[config.mk]
export PLATFORM = ihp-sg13g2
export DESIGN_NAME = io_input_ctrl
export DESIGN_NICKNAME = d
export VERILOG_FILES = /design/src/rtl/io_input_ctrl.sv
export SDC_FILE = /design/constraint.sdc
export NUM_CORES = 1
export LEC_CHECK = 0
export ABC_AREA = 0
export ABC_CLOCK_PERIOD_IN_PS = 1700
export BUFFER_PORTS_ARGS = -buffer_cell sg13g2_buf_2
export CAP_MARGIN = 10
export CORE_ASPECT_RATIO = 0.75
export CORE_MARGIN = 20
export CORE_UTILIZATION = 35
export CTS_CLUSTER_DIAMETER = 150
export DETAILED_ROUTE_END_ITERATION = 10
export PLACE_DENSITY = 0.53
export SYNTH_ARGS = -nofsm -noshare
export SYNTH_HDL_FRONTEND = slang
export SYNTH_SLANG_ARGS = --single-unit
[constraint.sdc]
create_clock -name clock -period 1.7 [get_ports clock]
set_input_delay 0.255 -clock clock [delete_from_list [all_inputs] [get_ports clock]]
set_output_delay 0.255 -clock clock [all_outputs]
set_load 0.01 [all_outputs]
[src/rtl/io_input_ctrl.sv]
// io_input_ctrl: synchronised/debounced switch+button reader with clear-on-read IO window; IO_INPUT_SWITCH_DEBOUNCE_EN also debounces switches
module io_input_debounce #(
  parameter int N = 1,
  parameter int D = 20000
) (
  input  logic         clock,
  input  logic         reset,
  input  logic [N-1:0] level,
  output logic [N-1:0] deb,
  output logic [N-1:0] rise
);
  localparam int CW = $clog2(D + 1);
  for (genvar i = 0; i < N; i++) begin : g_bit
    logic [CW-1:0] cnt;
    logic          deb_q;
    logic          hit;
    assign hit = (level[i] != deb_q) && (cnt == CW'(D - 1));
    always_ff @(posedge clock) begin
      if (reset) begin
        cnt   <= '0;
        deb_q <= 1'b0;
      end else begin
        cnt   <= (level[i] == deb_q || hit) ? '0 : cnt + 1'b1;
        deb_q <= hit ? level[i] : deb_q;
      end
    end
    assign deb[i]  = deb_q;
    assign rise[i] = hit & level[i];
  end
endmodule

module io_input_ctrl #(
  parameter int SW_WIDTH        = 24,
  parameter int BTN_WIDTH       = 5,
  parameter int DEBOUNCE_CYCLES = 20000
) (
  input  logic                 clock,
  input  logic                 reset,
  input  logic [SW_WIDTH-1:0]  switch_in,
  input  logic [BTN_WIDTH-1:0] button_in,
  input  logic                 io_read,
  input  logic [1:0]           io_addr,
  output logic [31:0]          io_rdata,
  output logic                 io_rvalid,
  output logic                 event_pending
);
  logic [SW_WIDTH-1:0]  sw_s1, sw_s2, sw_val;
  logic [BTN_WIDTH-1:0] btn_s1, btn_s2, btn_deb, btn_rise, events;
  logic [7:0]           press_cnt;
  logic [31:0]          rdata;
  logic                 rd_ev, rd_pc, any_rise;
  always_ff @(posedge clock) begin
    if (reset) begin
      sw_s1  <= '0;
      sw_s2  <= '0;
      btn_s1 <= '0;
      btn_s2 <= '0;
    end else begin
      sw_s1  <= switch_in;
      sw_s2  <= sw_s1;
      btn_s1 <= button_in;
      btn_s2 <= btn_s1;
    end
  end
  io_input_debounce #(.N(BTN_WIDTH), .D(DEBOUNCE_CYCLES)) u_btn_deb (
    .clock (clock),
    .reset (reset),
    .level (btn_s2),
    .deb   (btn_deb),
    .rise  (btn_rise)
  );
`ifdef IO_INPUT_SWITCH_DEBOUNCE_EN
  logic [SW_WIDTH-1:0] sw_rise;
  io_input_debounce #(.N(SW_WIDTH), .D(DEBOUNCE_CYCLES)) u_sw_deb (
    .clock (clock),
    .reset (reset),
    .level (sw_s2),
    .deb   (sw_val),
    .rise  (sw_rise)
  );
`else
  assign sw_val = sw_s2;
`endif
  assign rd_ev         = io_read && io_addr == 2'd2;
  assign rd_pc         = io_read && io_addr == 2'd3;
  assign any_rise      = |btn_rise;
  assign event_pending = |events;
  always_comb begin
    rdata = io_addr == 2'd0 ? 32'(sw_val) :
            io_addr == 2'd1 ? 32'(btn_deb) :
            io_addr == 2'd2 ? 32'(events) : {24'b0, press_cnt};
  end
  always_ff @(posedge clock) begin
    if (reset) begin
      events    <= '0;
      press_cnt <= '0;
      io_rdata  <= '0;
      io_rvalid <= 1'b0;
    end else begin
      events    <= (rd_ev ? '0 : events) | btn_rise;
      press_cnt <= rd_pc ? {7'b0, any_rise} :
                   (any_rise && press_cnt != 8'hFF) ? press_cnt + 8'd1 : press_cnt;
      io_rdata  <= io_read ? rdata : io_rdata;
      io_rvalid <= io_read;
    end
  end
endmodule

[ihp-sg13g2_excerpts/config.mk]
# Excerpt of ihp-sg13g2/config.mk
# The design's config.mk overrides what is set with ?=.
export DONT_USE_CELLS += \
sg13g2_lgcp_1 \
sg13g2_sighold \
sg13g2_slgcp_1 \
sg13g2_dfrbp_2
export IO_PLACER_V ?= Metal2
export IO_PLACER_H ?= Metal3
export MIN_ROUTING_LAYER    ?= Metal2
export MAX_ROUTING_LAYER    ?= Metal5
[ihp-sg13g2_excerpts/tech.lef]
# Excerpt of ihp-sg13g2/lef/sg13g2_tech.lef
LAYER Metal1
  TYPE ROUTING ;
  DIRECTION HORIZONTAL ;
  PITCH 0.42 ;
  WIDTH 0.16 ;
END Metal1
LAYER Metal2
  TYPE ROUTING ;
  DIRECTION VERTICAL ;
  PITCH 0.48 ;
  WIDTH 0.20 ;
END Metal2
LAYER Metal3
  TYPE ROUTING ;
  DIRECTION HORIZONTAL ;
  PITCH 0.42 ;
  WIDTH 0.20 ;
END Metal3
LAYER Metal4
  TYPE ROUTING ;
  DIRECTION VERTICAL ;
  PITCH 0.48 ;
  WIDTH 0.20 ;
END Metal4
LAYER Metal5
  TYPE ROUTING ;
  DIRECTION HORIZONTAL ;
  PITCH 0.42 ;
  WIDTH 0.20 ;
END Metal5
# Excerpt of ihp-sg13g2/lef/sg13g2_stdcell.lef
SITE CoreSite
  CLASS CORE ;
  SIZE 0.48 BY 3.78 ;
END CoreSite
[ihp-sg13g2_excerpts/setRC.tcl]
# Excerpt of ihp-sg13g2/setRC.tcl
# kohm/um and pF/um, for estimates until the routed wires are extracted.
set_layer_rc -layer Metal2 -resistance 2.53519E-03 -capacitance 1.69121E-04
set_layer_rc -layer Metal3 -resistance 1.54329E-03 -capacitance 1.82832E-04
set_layer_rc -layer Metal4 -resistance 6.31424E-04 -capacitance 1.66454E-04
set_layer_rc -layer Metal5 -resistance 6.84051E-04 -capacitance 8.57431E-05
set_wire_rc -signal -resistance 2.07259E-03 -capacitance 1.73072E-04
set_wire_rc -clock -resistance 2.48603E-03 -capacitance 1.44812E-04
[ihp-sg13g2_excerpts/cells.lib]
/* Parts of the Liberty data used for synthesis and timing (excerpt, values as in the source). It
   holds, for a selection of cell families, the type with the most total area after synthesis of the
   first run. Some cells of the worst setup path after layout of the first run are included. Some of
   that path's arcs have their delay table, in full. The other tables are samples, cut to their
   first index points. Everything else is left out. */
/* ihp-sg13g2/lib/sg13g2_stdcell_typ_1p20V_25C.lib */
library (sg13g2_stdcell_typ_1p20V_25C) {
  delay_model : table_lookup;
  capacitive_load_unit (1,pf);
  leakage_power_unit : "1pW";
  time_unit : "1ns";
  voltage_unit : "1V";
  nom_temperature : 25;
  nom_voltage : 1.2;
  operating_conditions (sg13g2_stdcell_typ_1p20V_25C) {
    process : 1;
    temperature : 25;
    voltage : 1.2;
  }
  lu_table_template (TIMING_DELAY_7x7ds1) {
    variable_1 : input_net_transition;
    variable_2 : total_output_net_capacitance;
  }
  power_lut_template (passive_POWER_7x1ds1) {
    variable_1 : input_transition_time;
  }
  cell (sg13g2_dfrbpq_1) {
    area : 48.9888;
    cell_leakage_power : 510.516;
    pin (Q) {
      direction : "output";
      function : "IQ";
      max_capacitance : 0.3;
      timing () {
        related_pin : "CLK";
        timing_sense : non_unate;
        timing_type : rising_edge;
        cell_rise (TIMING_DELAY_7x7ds1) {
          index_1 ("0.0186, 0.0966, 0.174, 0.3294, 0.6408, 1.263, 2.5074");
          index_2 ("0.001, 0.0234, 0.039, 0.0648, 0.108, 0.18, 0.3");
          values ( \
            "0.156312, 0.221556, 0.264872, 0.336742, 0.456284, 0.655461, 0.98727", \
            "0.193883, 0.259702, 0.303134, 0.374646, 0.494267, 0.693571, 1.02603", \
            "0.219552, 0.28525, 0.328671, 0.400172, 0.519756, 0.718981, 1.05283", \
            "0.258003, 0.323679, 0.367198, 0.438686, 0.558207, 0.75734, 1.0894", \
            "0.313349, 0.378983, 0.422406, 0.494019, 0.613563, 0.812697, 1.14462", \
            "0.389671, 0.455303, 0.498808, 0.570266, 0.689911, 0.889149, 1.22102", \
            "0.492522, 0.55849, 0.601935, 0.673454, 0.793027, 0.992345, 1.32417" \
          );
        }
      }
    }
    pin (CLK) {
      direction : "input";
      capacitance : 0.00276968;
      internal_power () {
        rise_power (passive_POWER_7x1ds1) {
          index_1 ("0.0186, 0.0966");
          values ( \
            "0.0110468, 0.0106605" \
          );
        }
      }
    }
    pin (D) {
      direction : "input";
      capacitance : 0.00141962;
    }
    pin (RESET_B) {
      direction : "input";
      capacitance : 0.00508666;
    }
    ff (IQ,IQN) {
      clear : "RESET_B'";
      clocked_on : "CLK";
      next_state : "D";
    }
  }
  cell (sg13g2_nand2_1) {
    area : 7.2576;
    cell_leakage_power : 81.2456;
    pin (Y) {
      direction : "output";
      function : "!(A*B)";
      max_capacitance : 0.3;
    }
    pin (A) {
      direction : "input";
      capacitance : 0.00288593;
    }
    pin (B) {
      direction : "input";
      capacitance : 0.00297812;
    }
  }
  cell (sg13g2_nand4_1) {
    area : 10.8864;
    pin (Y) {
      direction : "output";
      function : "!(A*B*C*D)";
      max_capacitance : 0.3;
      timing () {
        related_pin : "D";
        timing_sense : negative_unate;
        timing_type : combinational;
        cell_fall (TIMING_DELAY_7x7ds1) {
          index_1 ("0.0186, 0.0966, 0.174, 0.3294, 0.6408, 1.263, 2.5074");
          index_2 ("0.001, 0.0234, 0.039, 0.0648, 0.108, 0.18, 0.3");
          values ( \
            "0.0829563, 0.26089, 0.383439, 0.585524, 0.924268, 1.4886, 2.429", \
            "0.108794, 0.289985, 0.412895, 0.615797, 0.954387, 1.51909, 2.45905", \
            "0.1265, 0.313436, 0.436884, 0.639755, 0.978807, 1.54337, 2.48389", \
            "0.15249, 0.354015, 0.480567, 0.684932, 1.02435, 1.58912, 2.53059", \
            "0.187634, 0.422377, 0.557601, 0.77073, 1.11463, 1.68012, 2.62139", \
            "0.228723, 0.531543, 0.685669, 0.918641, 1.28188, 1.86062, 2.80524", \
            "0.284925, 0.693449, 0.885356, 1.15815, 1.56272, 2.18255, 3.1595" \
          );
        }
      }
    }
    pin (A) {
      direction : "input";
      capacitance : 0.00287103;
    }
    pin (B) {
      direction : "input";
      capacitance : 0.00301034;
    }
    pin (C) {
      direction : "input";
      capacitance : 0.00302907;
    }
    pin (D) {
      direction : "input";
      capacitance : 0.00299934;
    }
  }
  cell (sg13g2_nor2_1) {
    area : 7.2576;
    cell_leakage_power : 82.9235;
    pin (Y) {
      direction : "output";
      function : "!(A+B)";
      max_capacitance : 0.3;
    }
    pin (A) {
      direction : "input";
      capacitance : 0.00304068;
    }
    pin (B) {
      direction : "input";
      capacitance : 0.00291906;
    }
  }
  cell (sg13g2_nor4_1) {
    area : 10.8864;
    pin (Y) {
      direction : "output";
      function : "!(A+B+C+D)";
      max_capacitance : 0.3;
      timing () {
        related_pin : "C";
        timing_sense : negative_unate;
        timing_type : combinational;
        cell_rise (TIMING_DELAY_7x7ds1) {
          index_1 ("0.0186, 0.0966, 0.174, 0.3294, 0.6408, 1.263, 2.5074");
          index_2 ("0.001, 0.0234, 0.039, 0.0648, 0.108, 0.18, 0.3");
          values ( \
            "0.0976314, 0.364548, 0.54786, 0.850522, 1.35733, 2.20188, 3.60953", \
            "0.121566, 0.390387, 0.574334, 0.877756, 1.38513, 2.22972, 3.63807", \
            "0.138547, 0.414868, 0.598958, 0.902999, 1.41077, 2.25563, 3.66303", \
            "0.163263, 0.464243, 0.65016, 0.954189, 1.46602, 2.3075, 3.71508", \
            "0.196513, 0.553397, 0.750414, 1.06015, 1.56927, 2.41505, 3.82401", \
            "0.248166, 0.692321, 0.918785, 1.25439, 1.78005, 2.62844, 4.03674", \
            "0.331906, 0.897811, 1.17703, 1.5711, 2.1554, 3.04668, 4.46944" \
          );
        }
      }
    }
    pin (A) {
      direction : "input";
      capacitance : 0.00298675;
    }
    pin (B) {
      direction : "input";
      capacitance : 0.003003;
    }
    pin (C) {
      direction : "input";
      capacitance : 0.00297233;
    }
    pin (D) {
      direction : "input";
      capacitance : 0.00283259;
    }
  }
  cell (sg13g2_xnor2_1) {
    area : 14.5152;
    cell_leakage_power : 194.767;
    pin (Y) {
      direction : "output";
      function : "!(A^B)";
      max_capacitance : 0.3;
    }
    pin (A) {
      direction : "input";
      capacitance : 0.00562179;
    }
    pin (B) {
      direction : "input";
      capacitance : 0.00508831;
    }
  }
}
# The excerpt's cells in the synthesized netlist of the first run
[synth_cells_by_type] cell="dfrbpq_1" n=176 total_area_um2=8622.0
[synth_cells_by_type] cell="nor2_1" n=105 total_area_um2=762.0
[synth_cells_by_type] cell="xnor2_1" n=39 total_area_um2=566.1
[synth_cells_by_type] cell="nand2_1" n=51 total_area_um2=370.1
[synth_cells_by_type] cell="nand4_1" n=18 total_area_um2=196.0
[synth_cells_by_type] cell="nor4_1" n=17 total_area_um2=185.1
[synth_cells_by_type] cell="other types (27)" n=327 total_area_um2=3426.8
[synth_cells_by_type] cell="all cells" n=733 total_area_um2=14128.1

# Slew, load and delay along the final worst setup path of the first run
# With extracted wires. A load is pins plus wire; the timer also models wire resistance, so a delay can differ from the table's value at that load.
[layout_launch] path_kind="register to register" launch_clock_arrival_ns=0.3669
[layout_path_arcs] cell="dfrbpq_1" pins="CLK->Q" edges="rise->rise" wire_delay_in_ns=0.0000 input_transition_ns=0.0262 fanout=5 output_load_pF=0.0250 cell_delay_ns=0.2295
[layout_path_arcs] cell="nand3_1" pins="C->Y" edges="rise->fall" wire_delay_in_ns=0.0002 input_transition_ns=0.1072 fanout=1 output_load_pF=0.0035 cell_delay_ns=0.1011
[layout_path_arcs] cell="nor4_1" pins="C->Y" edges="fall->rise" wire_delay_in_ns=0.0000 input_transition_ns=0.0628 fanout=2 output_load_pF=0.0109 cell_delay_ns=0.2293
[layout_path_arcs] cell="nand4_1" pins="D->Y" edges="rise->fall" wire_delay_in_ns=0.0002 input_transition_ns=0.2338 fanout=3 output_load_pF=0.0134 cell_delay_ns=0.2430
[layout_path_arcs] cell="nand2_1" pins="A->Y" edges="fall->rise" wire_delay_in_ns=0.0002 input_transition_ns=0.1974 fanout=5 output_load_pF=0.0228 cell_delay_ns=0.1679
[layout_path_arcs] cell="buf_1" pins="A->X" edges="rise->rise" wire_delay_in_ns=0.0002 input_transition_ns=0.1373 fanout=8 output_load_pF=0.0326 cell_delay_ns=0.1861
[layout_path_arcs] cell="nor2_1" pins="B->Y" edges="rise->fall" wire_delay_in_ns=0.0004 input_transition_ns=0.1389 fanout=2 output_load_pF=0.0125 cell_delay_ns=0.0950
[layout_path_arcs] cell="mux2_1" pins="S->X" edges="fall->rise" wire_delay_in_ns=0.0002 input_transition_ns=0.0746 fanout=1 output_load_pF=0.0034 cell_delay_ns=0.1468
[layout_path_end] t_arrival_ns=1.7668 required_ns=1.9528 slack_ns=0.1859

==> results of run 1 <==
## layer usage
metal   routed length [µm]  share of wire, %
Metal3                9870                47
Metal4                  80              0.38
Metal2               11000                53
Metal5                   0                 0
## worst reg2reg max path, stage delays in order, from the launching register on
cell and delay [ns]:
dfrbpq_1 0.23, nand3_1 0.10, nor4_1 0.23, nand4_1 0.24
nand2_1 0.17, buf_1 0.19, nor2_1 0.10, mux2_1 0.15
## power by group through the flow
stage          clock network, mW  logic (mW)  registers (mW)
2_1_floorplan                  0       0.148            5.74
3_3_place_gp                   0       0.210            5.75
3_5_place_dp                   0       0.211            5.75
4_1_cts                     4.27       0.211            5.70
5_1_grt                     4.45       0.243            5.70
6_report                    4.18       0.212            5.70
## cell type report
cell class	instances	area (µm²)
Clock buffer	49	1500
Clock inverter	16	87.1
Fill cell	2370	22000
Inverter	19	103
Multi-Input combinational cell	486	4980
Sequential cell	176	8620
Tie cell	184	1340
Timing Repair Buffer	98	829
## registers in the layout, summed over array words and instances, names as in the netlist, 5 cells and up
signal                 count
u_btn_deb.g_bit.cnt       75
sw_s2                     24
btn_s2                     5
events                     5
u_btn_deb.g_bit.deb_q      5
press_cnt                  8
io_rdata                  24
sw_s1                     24
btn_s1                     5
## cells in the final DEF (no fill, tap or decap), types with 15 or more instances in the layout
cell type	netlist	layout
inv_1	19	35
nor2b_1	77	77
nor2_1	105	105
nand4_1	18	18
nand2_1	51	51
buf_2	8	65
buf_8	2	33
xnor2_1	39	39
nand3_1	27	27
nor3_1	15	15
xor2_1	36	36
a22oi_1	16	16
nor4_1	17	17
tiehi	1	176
buf_16	0	16
buf_1	40	33
and2_1	16	16
dfrbpq_1	176	176
## cell families after synthesis
| group | count (synthesis) |
|---|---|
| other cells | 2 |
| xor+xnor | 75 |
| buf+inv | 69 |
| simple gates | 364 |
| flops | 176 |
| compound gates | 37 |
| mux | 10 |
## stage by stage
step           util [%]  power, mW  cells  hold WS (ns)
2_1_floorplan         -       5.89    915         0.246
3_3_place_gp       40.2       5.96    963         0.248
3_5_place_dp       40.2       5.96    963         0.248
4_1_cts            44.3       10.2   1028       0.00327
5_1_grt            44.3       10.4   1028       0.00118
6_report           44.3       10.1   1028        0.0348
## final timing paths
path                                    from           end  depth (start not counted)
setup reg to reg  u_btn_deb.g_bit[3].cnt[11]  press_cnt[0]                          7
hold / removal                 switch_in[16]     sw_s1[16]                          2
setup / recovery  u_btn_deb.g_bit[3].cnt[11]  press_cnt[0]                          7
hold reg to reg                     sw_s1[5]      sw_s2[5]                          1
==> flow_summary.json, run 1 <==
{
  "outcome": "complete, but fails checks",
  "violations": "fanout limit",
  "worst_pin_slew_ns": 0.356,
  "clockBufferDepth": 3,
  "root_buffer": "buf_8",
  "synth_xor_xnor_area_share_pct": 7.71,
  "maxSlewViolCount": 0,
  "dieArea_um2": 58200,
  "grt_use_metal3_pct": 8.77,
  "finish.instance_area_um2": 17500,
  "track_usage_pct": 4.98,
  "clkPwrFrac_pct": 41.4,
  "htreeDepth": 5,
  "synth_top_area_share_pct": 61.0,
  "routed_wl_um": 21000,
  "syn_inst": 733,
  "grtUsagemetal2_pct": 11.4,
  "numCtsBuffers": 49,
  "synth_area_leaders": "dfrbpq_1 (61%), nor2_1 (5.4%), nor2b_1 (4.9%), xnor2_1 (4.0%), xor2_1 (3.7%)",
  "p_leak_nw": 1450,
  "crit_path_max_incr_delay_ns": 0.24,
  "cts_setup_buffers": 0,
  "num_vias": 5092,
  "die_h_um": 214,
  "ff2ff_setup_slack_ns": 0.19,
  "yosys_most_used_dff": "dfrbpq_1",
  "cp-start-kind": "flip-flop",
  "peakVddDrop_mv": 6.42,
  "fin_crit_sh_pct": 89.1,
  "comb_power_share_pct": 2.1,
  "ys_ff_latch": 176,
  "place_area_um2": 15900,
  "maxCapViolCount": 0,
  "fin_crit_ns": 1.51,
  "drv_fanout": 1,
  "p_int_mw": 8.59,
  "seq_power_share_pct": 56.5,
  "syn_area_per_cell_um2": 19.3,
  "rsz0062_at_grt": "false",
  "antenna_found_initial": 0,
  "cts-resized-gates": 0,
  "slew_headroom_pct": 85.8,
  "cts.sinks": 176,
  "grt_pass1_wl_um": 33700,
  "synth_area_leader_cell": "dfrbpq_1",
  "swShare_pct": 14.8,
  "fin_nets": 1048,
  "use_metal4_pct": 0,
  "synth-simple-area-share_pct": 22.7,
  "yosysMostFrequentCell": "dfrbpq_1",
  "drive_above_1_share_pct": 11.6,
  "cp.arrival_ns": 1.77,
  "start_util_pct": 35.8,
  "yosys-mux-area-fraction_pct": 1.99,
  "clk_pin_slew_ns": 0.03,
  "antenna-diode-count": 0,
  "setup_ws_ns": 0.186,
  "ys_seq_area_share_pct": 61.0,
  "clock_latency_ns": 0.37,
  "std_cell_rows": 45,
  "dpl_worst_slack_ns": 0.214,
  "pin_count": 68,
  "cp-end-kind": "flip-flop",
  "antenna_left": 0,
  "crit_chain": "nand3_1 > nor4_1 > nand4_1 > nand2_1 > buf_1 > nor2_1 > mux2_1",
  "drc": 0,
  "grt_pass1_vias": 5445,
  "first_iter_violations": 168,
  "synthTopCellsByCount": "dfrbpq_1 (176), nor2_1 (105), nor2b_1 (77), nand2_1 (51), buf_1 (40)",
  "wl_per_cell_um": 20.4,
  "vias_per_cell": 4.95,
  "fmax_mhz": 660,
  "gp_congestion": 0.510,
  "core_um2": 39400,
  "top_usage_layer": "Metal2",
  "synth_cell_type_count": 33,
  "syn_to_final_growth_pct": 23.6,
  "critPathTopFamily": "simple AND/OR/NAND/NOR gates",
  "netlist_area_um2": 14100,
  "crit_buf_inv": 1,
  "synth_compound_area_share_pct": 2.83,
  "cp_slowest_cell": "nand4_1",
  "final.setup_skew_ns": 0.00391,
  "die_x_um": 272,
  "cts_tree": "built",
  "tns_ns": 0,
  "hpwl_um": 15600,
  "power-per-cell-area_nw_per_um2": 578,
  "postCtsHoldBufs": 0,
  "critPathRequiredTime_ns": 1.95,
  "hold_class": "in -> reg",
  "tapCellCount": 0,
  "grt_max_degree": 17,
  "io_buffers": 59,
  "worstPathMaxFanout": 8,
  "hold_viol": 0,
  "critical_path_class": "reg -> reg",
  "firstDrtPassIters": 4,
  "synth_comb_area_leader": "simple AND/OR/NAND/NOR gates",
  "overflow": 0,
  "setup_viol": 0,
  "ys_warn_count": 1,
  "switchingPower_mw": 1.50
}
No activity file was read; power rests on OpenSTA's default activity.
==> run 2, diff against run 1 <==
Settings changed: CELL_PAD_IN_SITES_DETAIL_PLACEMENT set to 0, CELL_PAD_IN_SITES_GLOBAL_PLACEMENT set to 2, PLACE_DENSITY 0.53 to 0.7.
==> flow_summary.json, run 2 (same netlist as run 1, synthesis figures left out) <==
{
  "outcome": "complete, but fails checks",
  "violations": "fanout limit",
  "worstPathMaxFanout": 5,
  "drive_above_1_share_pct": 11.5,
  "routed_wl_um": 21400,
  "clk_pin_slew_ns": 0.03,
  "grt_pass1_wl_um": 34500,
  "critPathTopFamily": "simple AND/OR/NAND/NOR gates",
  "worst_pin_slew_ns": 0.329,
  "tns_ns": 0,
  "tapCellCount": 0,
  "start_util_pct": 35.8,
  "cp_num_cells": 6,
  "fillCellCount": 2371,
  "firstDrtPassIters": 4,
  "cp.arrival_ns": 1.68,
  "fin_crit_sh_pct": 84.0,
  "critPathRequiredTime_ns": 1.95,
  "drc": 0,
  "cp_slowest_cell": "and4_1",
  "power-per-cell-area_nw_per_um2": 572,
  "regMostFlops": "u_btn_deb.g_bit.cnt",
  "root_buffer": "buf_8",
  "io_buffers": 59,
  "numCtsBuffers": 49,
  "final.setup_skew_ns": 0.00384,
  "maxCapViolCount": 0,
  "multi_input_area_um2": 4980,
  "finish.instance_area_um2": 17600,
  "rsz0062_at_grt": "false",
  "die_x_um": 272,
  "mostFrequentLayoutCells": "dfrbpq_1 (176), tiehi (176), nor2_1 (105)",
  "hpwl_um": 16000,
  "dieArea_um2": 58200,
  "place_area_um2": 15900,
  "cts-resized-gates": 0,
  "largest_reg_flops": 75,
  "fin_nets": 1062,
  "drv_fanout": 1,
  "wl_per_cell_um": 20.6,
  "core_um2": 39400,
  "crit_path_max_incr_delay_ns": 0.26,
  "die_h_um": 214,
  "cts.sinks": 176,
  "cp-start-kind": "flip-flop",
  "overflow": 0,
  "ff_latch_area_um2": 8620,
  "crit_path_frequent_cell": "nand4_1",
  "hold_class": "in -> reg",
  "gp_congestion": 0.508,
  "hold_path_depth": 2,
  "syn_to_final_growth_pct": 24.7,
  "fin_crit_ns": 1.43,
  "clock_latency_ns": 0.37,
  "hold_viol": 0,
  "peakVddDrop_mv": 8.66,
  "crit_buf_inv": 0,
  "vias_per_cell": 4.93,
  "track_usage_pct": 5.07,
  "critical_path_class": "reg -> reg",
  "crit_chain": "nand4_1 > nor4_2 > and4_1 > nand4_1 > xnor2_1 > nor2_2",
  "setup_viol": 0,
  "antenna_left": 0,
  "htreeDepth": 5,
  "std_cell_rows": 45,
  "clockBufferDepth": 3,
  "grt_max_degree": 17,
  "antenna_found_initial": 0,
  "reg2reg_depth": 6,
  "cts_tree": "built",
  "grt_pass1_vias": 5667,
  "pin_count": 68,
  "first_iter_violations": 119,
  "antenna-diode-count": 0,
  "cts_setup_buffers": 0,
  "cp-end-kind": "flip-flop",
  "fmax_mhz": 700,
  "maxSlewViolCount": 0,
  "p_leak_nw": 1440,
  "num_vias": 5134,
  "postCtsHoldBufs": 0,
  "slew_headroom_pct": 86.9
}
[run 2: changes by cell type in the layout (fill, tap and decap cells not counted), sizes merged]
cell	before	now
dlygate4sd3	0	6
buf	147	155
[run 2: area by class of cell]
class,count,share of cell area [%]
clock inverter,16,0.494
inverter,19,0.587
clock buffer,49,8.54
tie,184,7.58
timing repair buffer,112,5.60
sequential,176,48.9
multi-input combinational,486,28.3
[run 2: per-layer routing]
metal | wire length (µm) | up-vias | global-route usage, %
Metal1 | - | 2981 | -
Metal2 | 11300 | 2137 | 11.5
Metal3 | 10100 | 16 | 9.02
Metal4 | 46 | 0 | 0
Metal5 | 0 | - | 0
[run 2: path summary, 6_finish.rpt]
check                                  from                    endpoint  slack [ns]
setup reg to reg  u_btn_deb.g_bit[3].cnt[0]  u_btn_deb.g_bit[3].cnt[14]        0.27
hold / removal                switch_in[18]                   sw_s1[18]        0.03
hold reg to reg                   sw_s1[10]                   sw_s2[10]        0.26
setup / recovery  u_btn_deb.g_bit[3].cnt[0]  u_btn_deb.g_bit[3].cnt[14]        0.27
[run 2: report_power, final]
part           switching (mW)  internal [mW]
combinational           0.128         0.0951
clock                    1.33           2.82
sequential             0.0156           5.68
total                    1.47           8.60
[run 2: per-stage QoR]
step	hold WS [ns]	instances	utilization [%]	power (mW)	worst slack, ns
after floorplan	0.246	915	-	5.89	0.373
final	0.0347	1042	44.7	10.1	0.272
after detailed placement	0.248	971	40.4	5.96	0.263
after global placement	0.248	971	40.4	5.96	0.261
after CTS	0.000891	1036	44.4	10.2	0.252
after global routing	0.0000521	1042	44.7	10.4	0.109
[run 2: worst reg2reg max path: stages, from the launching register on]
cell	delay, ns
dfrbpq_1	0.22
nand4_1	0.24
nor4_2	0.25
and4_1	0.26
nand4_1	0.16
xnor2_1	0.13
nor2_2	0.04
==> run 3, diff against run 2 <==
Settings changed: ABC_CLOCK_PERIOD_IN_PS 1700 to 1400.
Clock period 1.7 ns to 1.4 ns, I/O delays scaled along.
==> flow_summary.json, run 3 (same netlist as run 1, synthesis figures left out) <==
{
  "maxCapViolCount": 0,
  "wl_per_cell_um": 20.0,
  "cts_tree": "built",
  "fillCellCount": 2337,
  "grt_pass1_wl_um": 36000,
  "routed-wl-metal4_um": 99,
  "fin_hold_ws_ns": 0.0211,
  "die_x_um": 272,
  "multi_input_area_um2": 5030,
  "std_cell_rows": 45,
  "clk_pin_slew_ns": 0.03,
  "final.setup_skew_ns": 0.00456,
  "root_buffer": "buf_8",
  "fin_crit_sh_pct": 91.0,
  "grt_max_degree": 17,
  "violations": "fanout limit",
  "setup_viol": 0,
  "crit_buf_inv": 1,
  "numCtsBuffers": 49,
  "antenna-diode-count": 0,
  "pin_count": 68,
  "fmax_mhz": 785,
  "crit_chain": "or4_1 > nor4_2 > nand4_1 > nand3_1 > buf_2 > nor2_1 > mux2_1",
  "antenna_found_initial": 0,
  "largest_reg_flops": 75,
  "critPathTopFamily": "simple AND/OR/NAND/NOR gates",
  "rsz0062_at_grt": "false",
  "vias_per_cell": 4.79,
  "antenna_left": 0,
  "clockBufferDepth": 3,
  "die_h_um": 214,
  "crit_path_max_incr_delay_ns": 0.22,
  "cp-end-kind": "flip-flop",
  "hold_viol": 0,
  "hold_class": "in -> reg",
  "drc": 0,
  "cp-start-kind": "flip-flop",
  "routed_wl_um": 22300,
  "cp_slowest_cell": "or4_1",
  "dieArea_um2": 58200,
  "critical_path_class": "reg -> reg",
  "start_util_pct": 35.8,
  "io_buffers": 59,
  "worstPathMaxFanout": 6,
  "fin_crit_ns": 1.27,
  "critPathRequiredTime_ns": 1.65,
  "maxSlewViolCount": 0,
  "wl_metal2_um": 11700,
  "fin_nets": 1136,
  "power-per-cell-area_nw_per_um2": 665,
  "mostFrequentLayoutCells": "dfrbpq_1 (176), tiehi (176), nor2_1 (105)",
  "drv_fanout": 1,
  "drive_above_1_share_pct": 11.9,
  "num_vias": 5349,
  "ff_latch_area_um2": 8620,
  "gp_congestion": 0.509,
  "overflow": 0,
  "core_um2": 39400,
  "hpwl_um": 16500,
  "slew_headroom_pct": 89.0,
  "syn_to_final_growth_pct": 30.8,
  "grt_pass1_vias": 5893,
  "p_leak_nw": 1400,
  "first_iter_violations": 175,
  "track_usage_pct": 5.28,
  "clock_latency_ns": 0.37,
  "tns_ns": 0,
  "outcome": "complete, but fails checks",
  "tapCellCount": 0,
  "peakVddDrop_mv": 8.38,
  "cts.sinks": 176,
  "htreeDepth": 5,
  "cp.arrival_ns": 1.52,
  "worst_pin_slew_ns": 0.275,
  "metal3_length_um": 10400,
  "firstDrtPassIters": 4,
  "regMostFlops": "u_btn_deb.g_bit.cnt"
}
[run 3: cell types whose count changed in the layout (fill, tap and decap cells not counted), moves of 3 or more]
cell / previous run / this run
nor4_1: 17 / 13
nor4_2: 2 / 6
dlygate4sd3_1: 6 / 29
buf_8: 33 / 36
buf_2: 66 / 69
buf_1: 40 / 84
[run 3: repair_timing]
action | 4_1_cts | 5_1_grt
gates resized for setup | 0 | 8
setup endpoints to repair | 0 | 9
setup buffers | 0 | 3
hold buffers | 28 | 1
hold endpoints to repair | 28 | 1
[run 3: per-layer routing]
metal   vias up  share of wire, %  global-route usage, %
Metal4        0              0.44                      0
Metal5        -                 0                      0
Metal2     2184                53                   12.0
Metal3       18                47                   9.40
Metal1     3147                 -                      -
[run 3: path summary, 6_finish.rpt]
check | from | endpoint | slack (ns) | cells after the start
min | reset | u_btn_deb.g_bit[3].deb_q | 0.02 | 2
min reg2reg | btn_s1[0] | btn_s2[0] | 0.25 | 1
max | u_btn_deb.g_bit[4].cnt[6] | press_cnt[0] | 0.13 | 7
max reg2reg | u_btn_deb.g_bit[4].cnt[6] | press_cnt[0] | 0.13 | 7
[run 3: power by group]
part           internal (mW)  switching [mW]
Combinational          0.157           0.164
Sequential              6.90          0.0175
Clock                   3.42            1.63
[run 3: layout make-up]
type	count	share of cell area [%]
clock buffers	49	8.14
inverters	19	0.560
tie cells	184	7.23
flip-flops and latches	176	46.7
multi-input cells	486	27.2
repair buffers	186	9.71
clock inverters	16	0.471
[run 3: per-stage QoR]
| stage | instances | instance area [µm²] | setup slack, ns | util [%] | power [mW] |
|---|---|---|---|---|---|
| detailed placement | 1019 | 16300 | 0.0743 | 41.4 | 7.25 |
| global route | 1116 | 18500 | 0.000541 | 46.9 | 12.7 |
| floorplan | 915 | 15400 | 0.0731 | - | 7.15 |
| global placement | 1019 | 16300 | 0.101 | 41.4 | 7.25 |
| CTS | 1112 | 18400 | 0.0527 | 46.6 | 12.4 |
| finish | 1116 | 18500 | 0.125 | 46.9 | 12.3 |
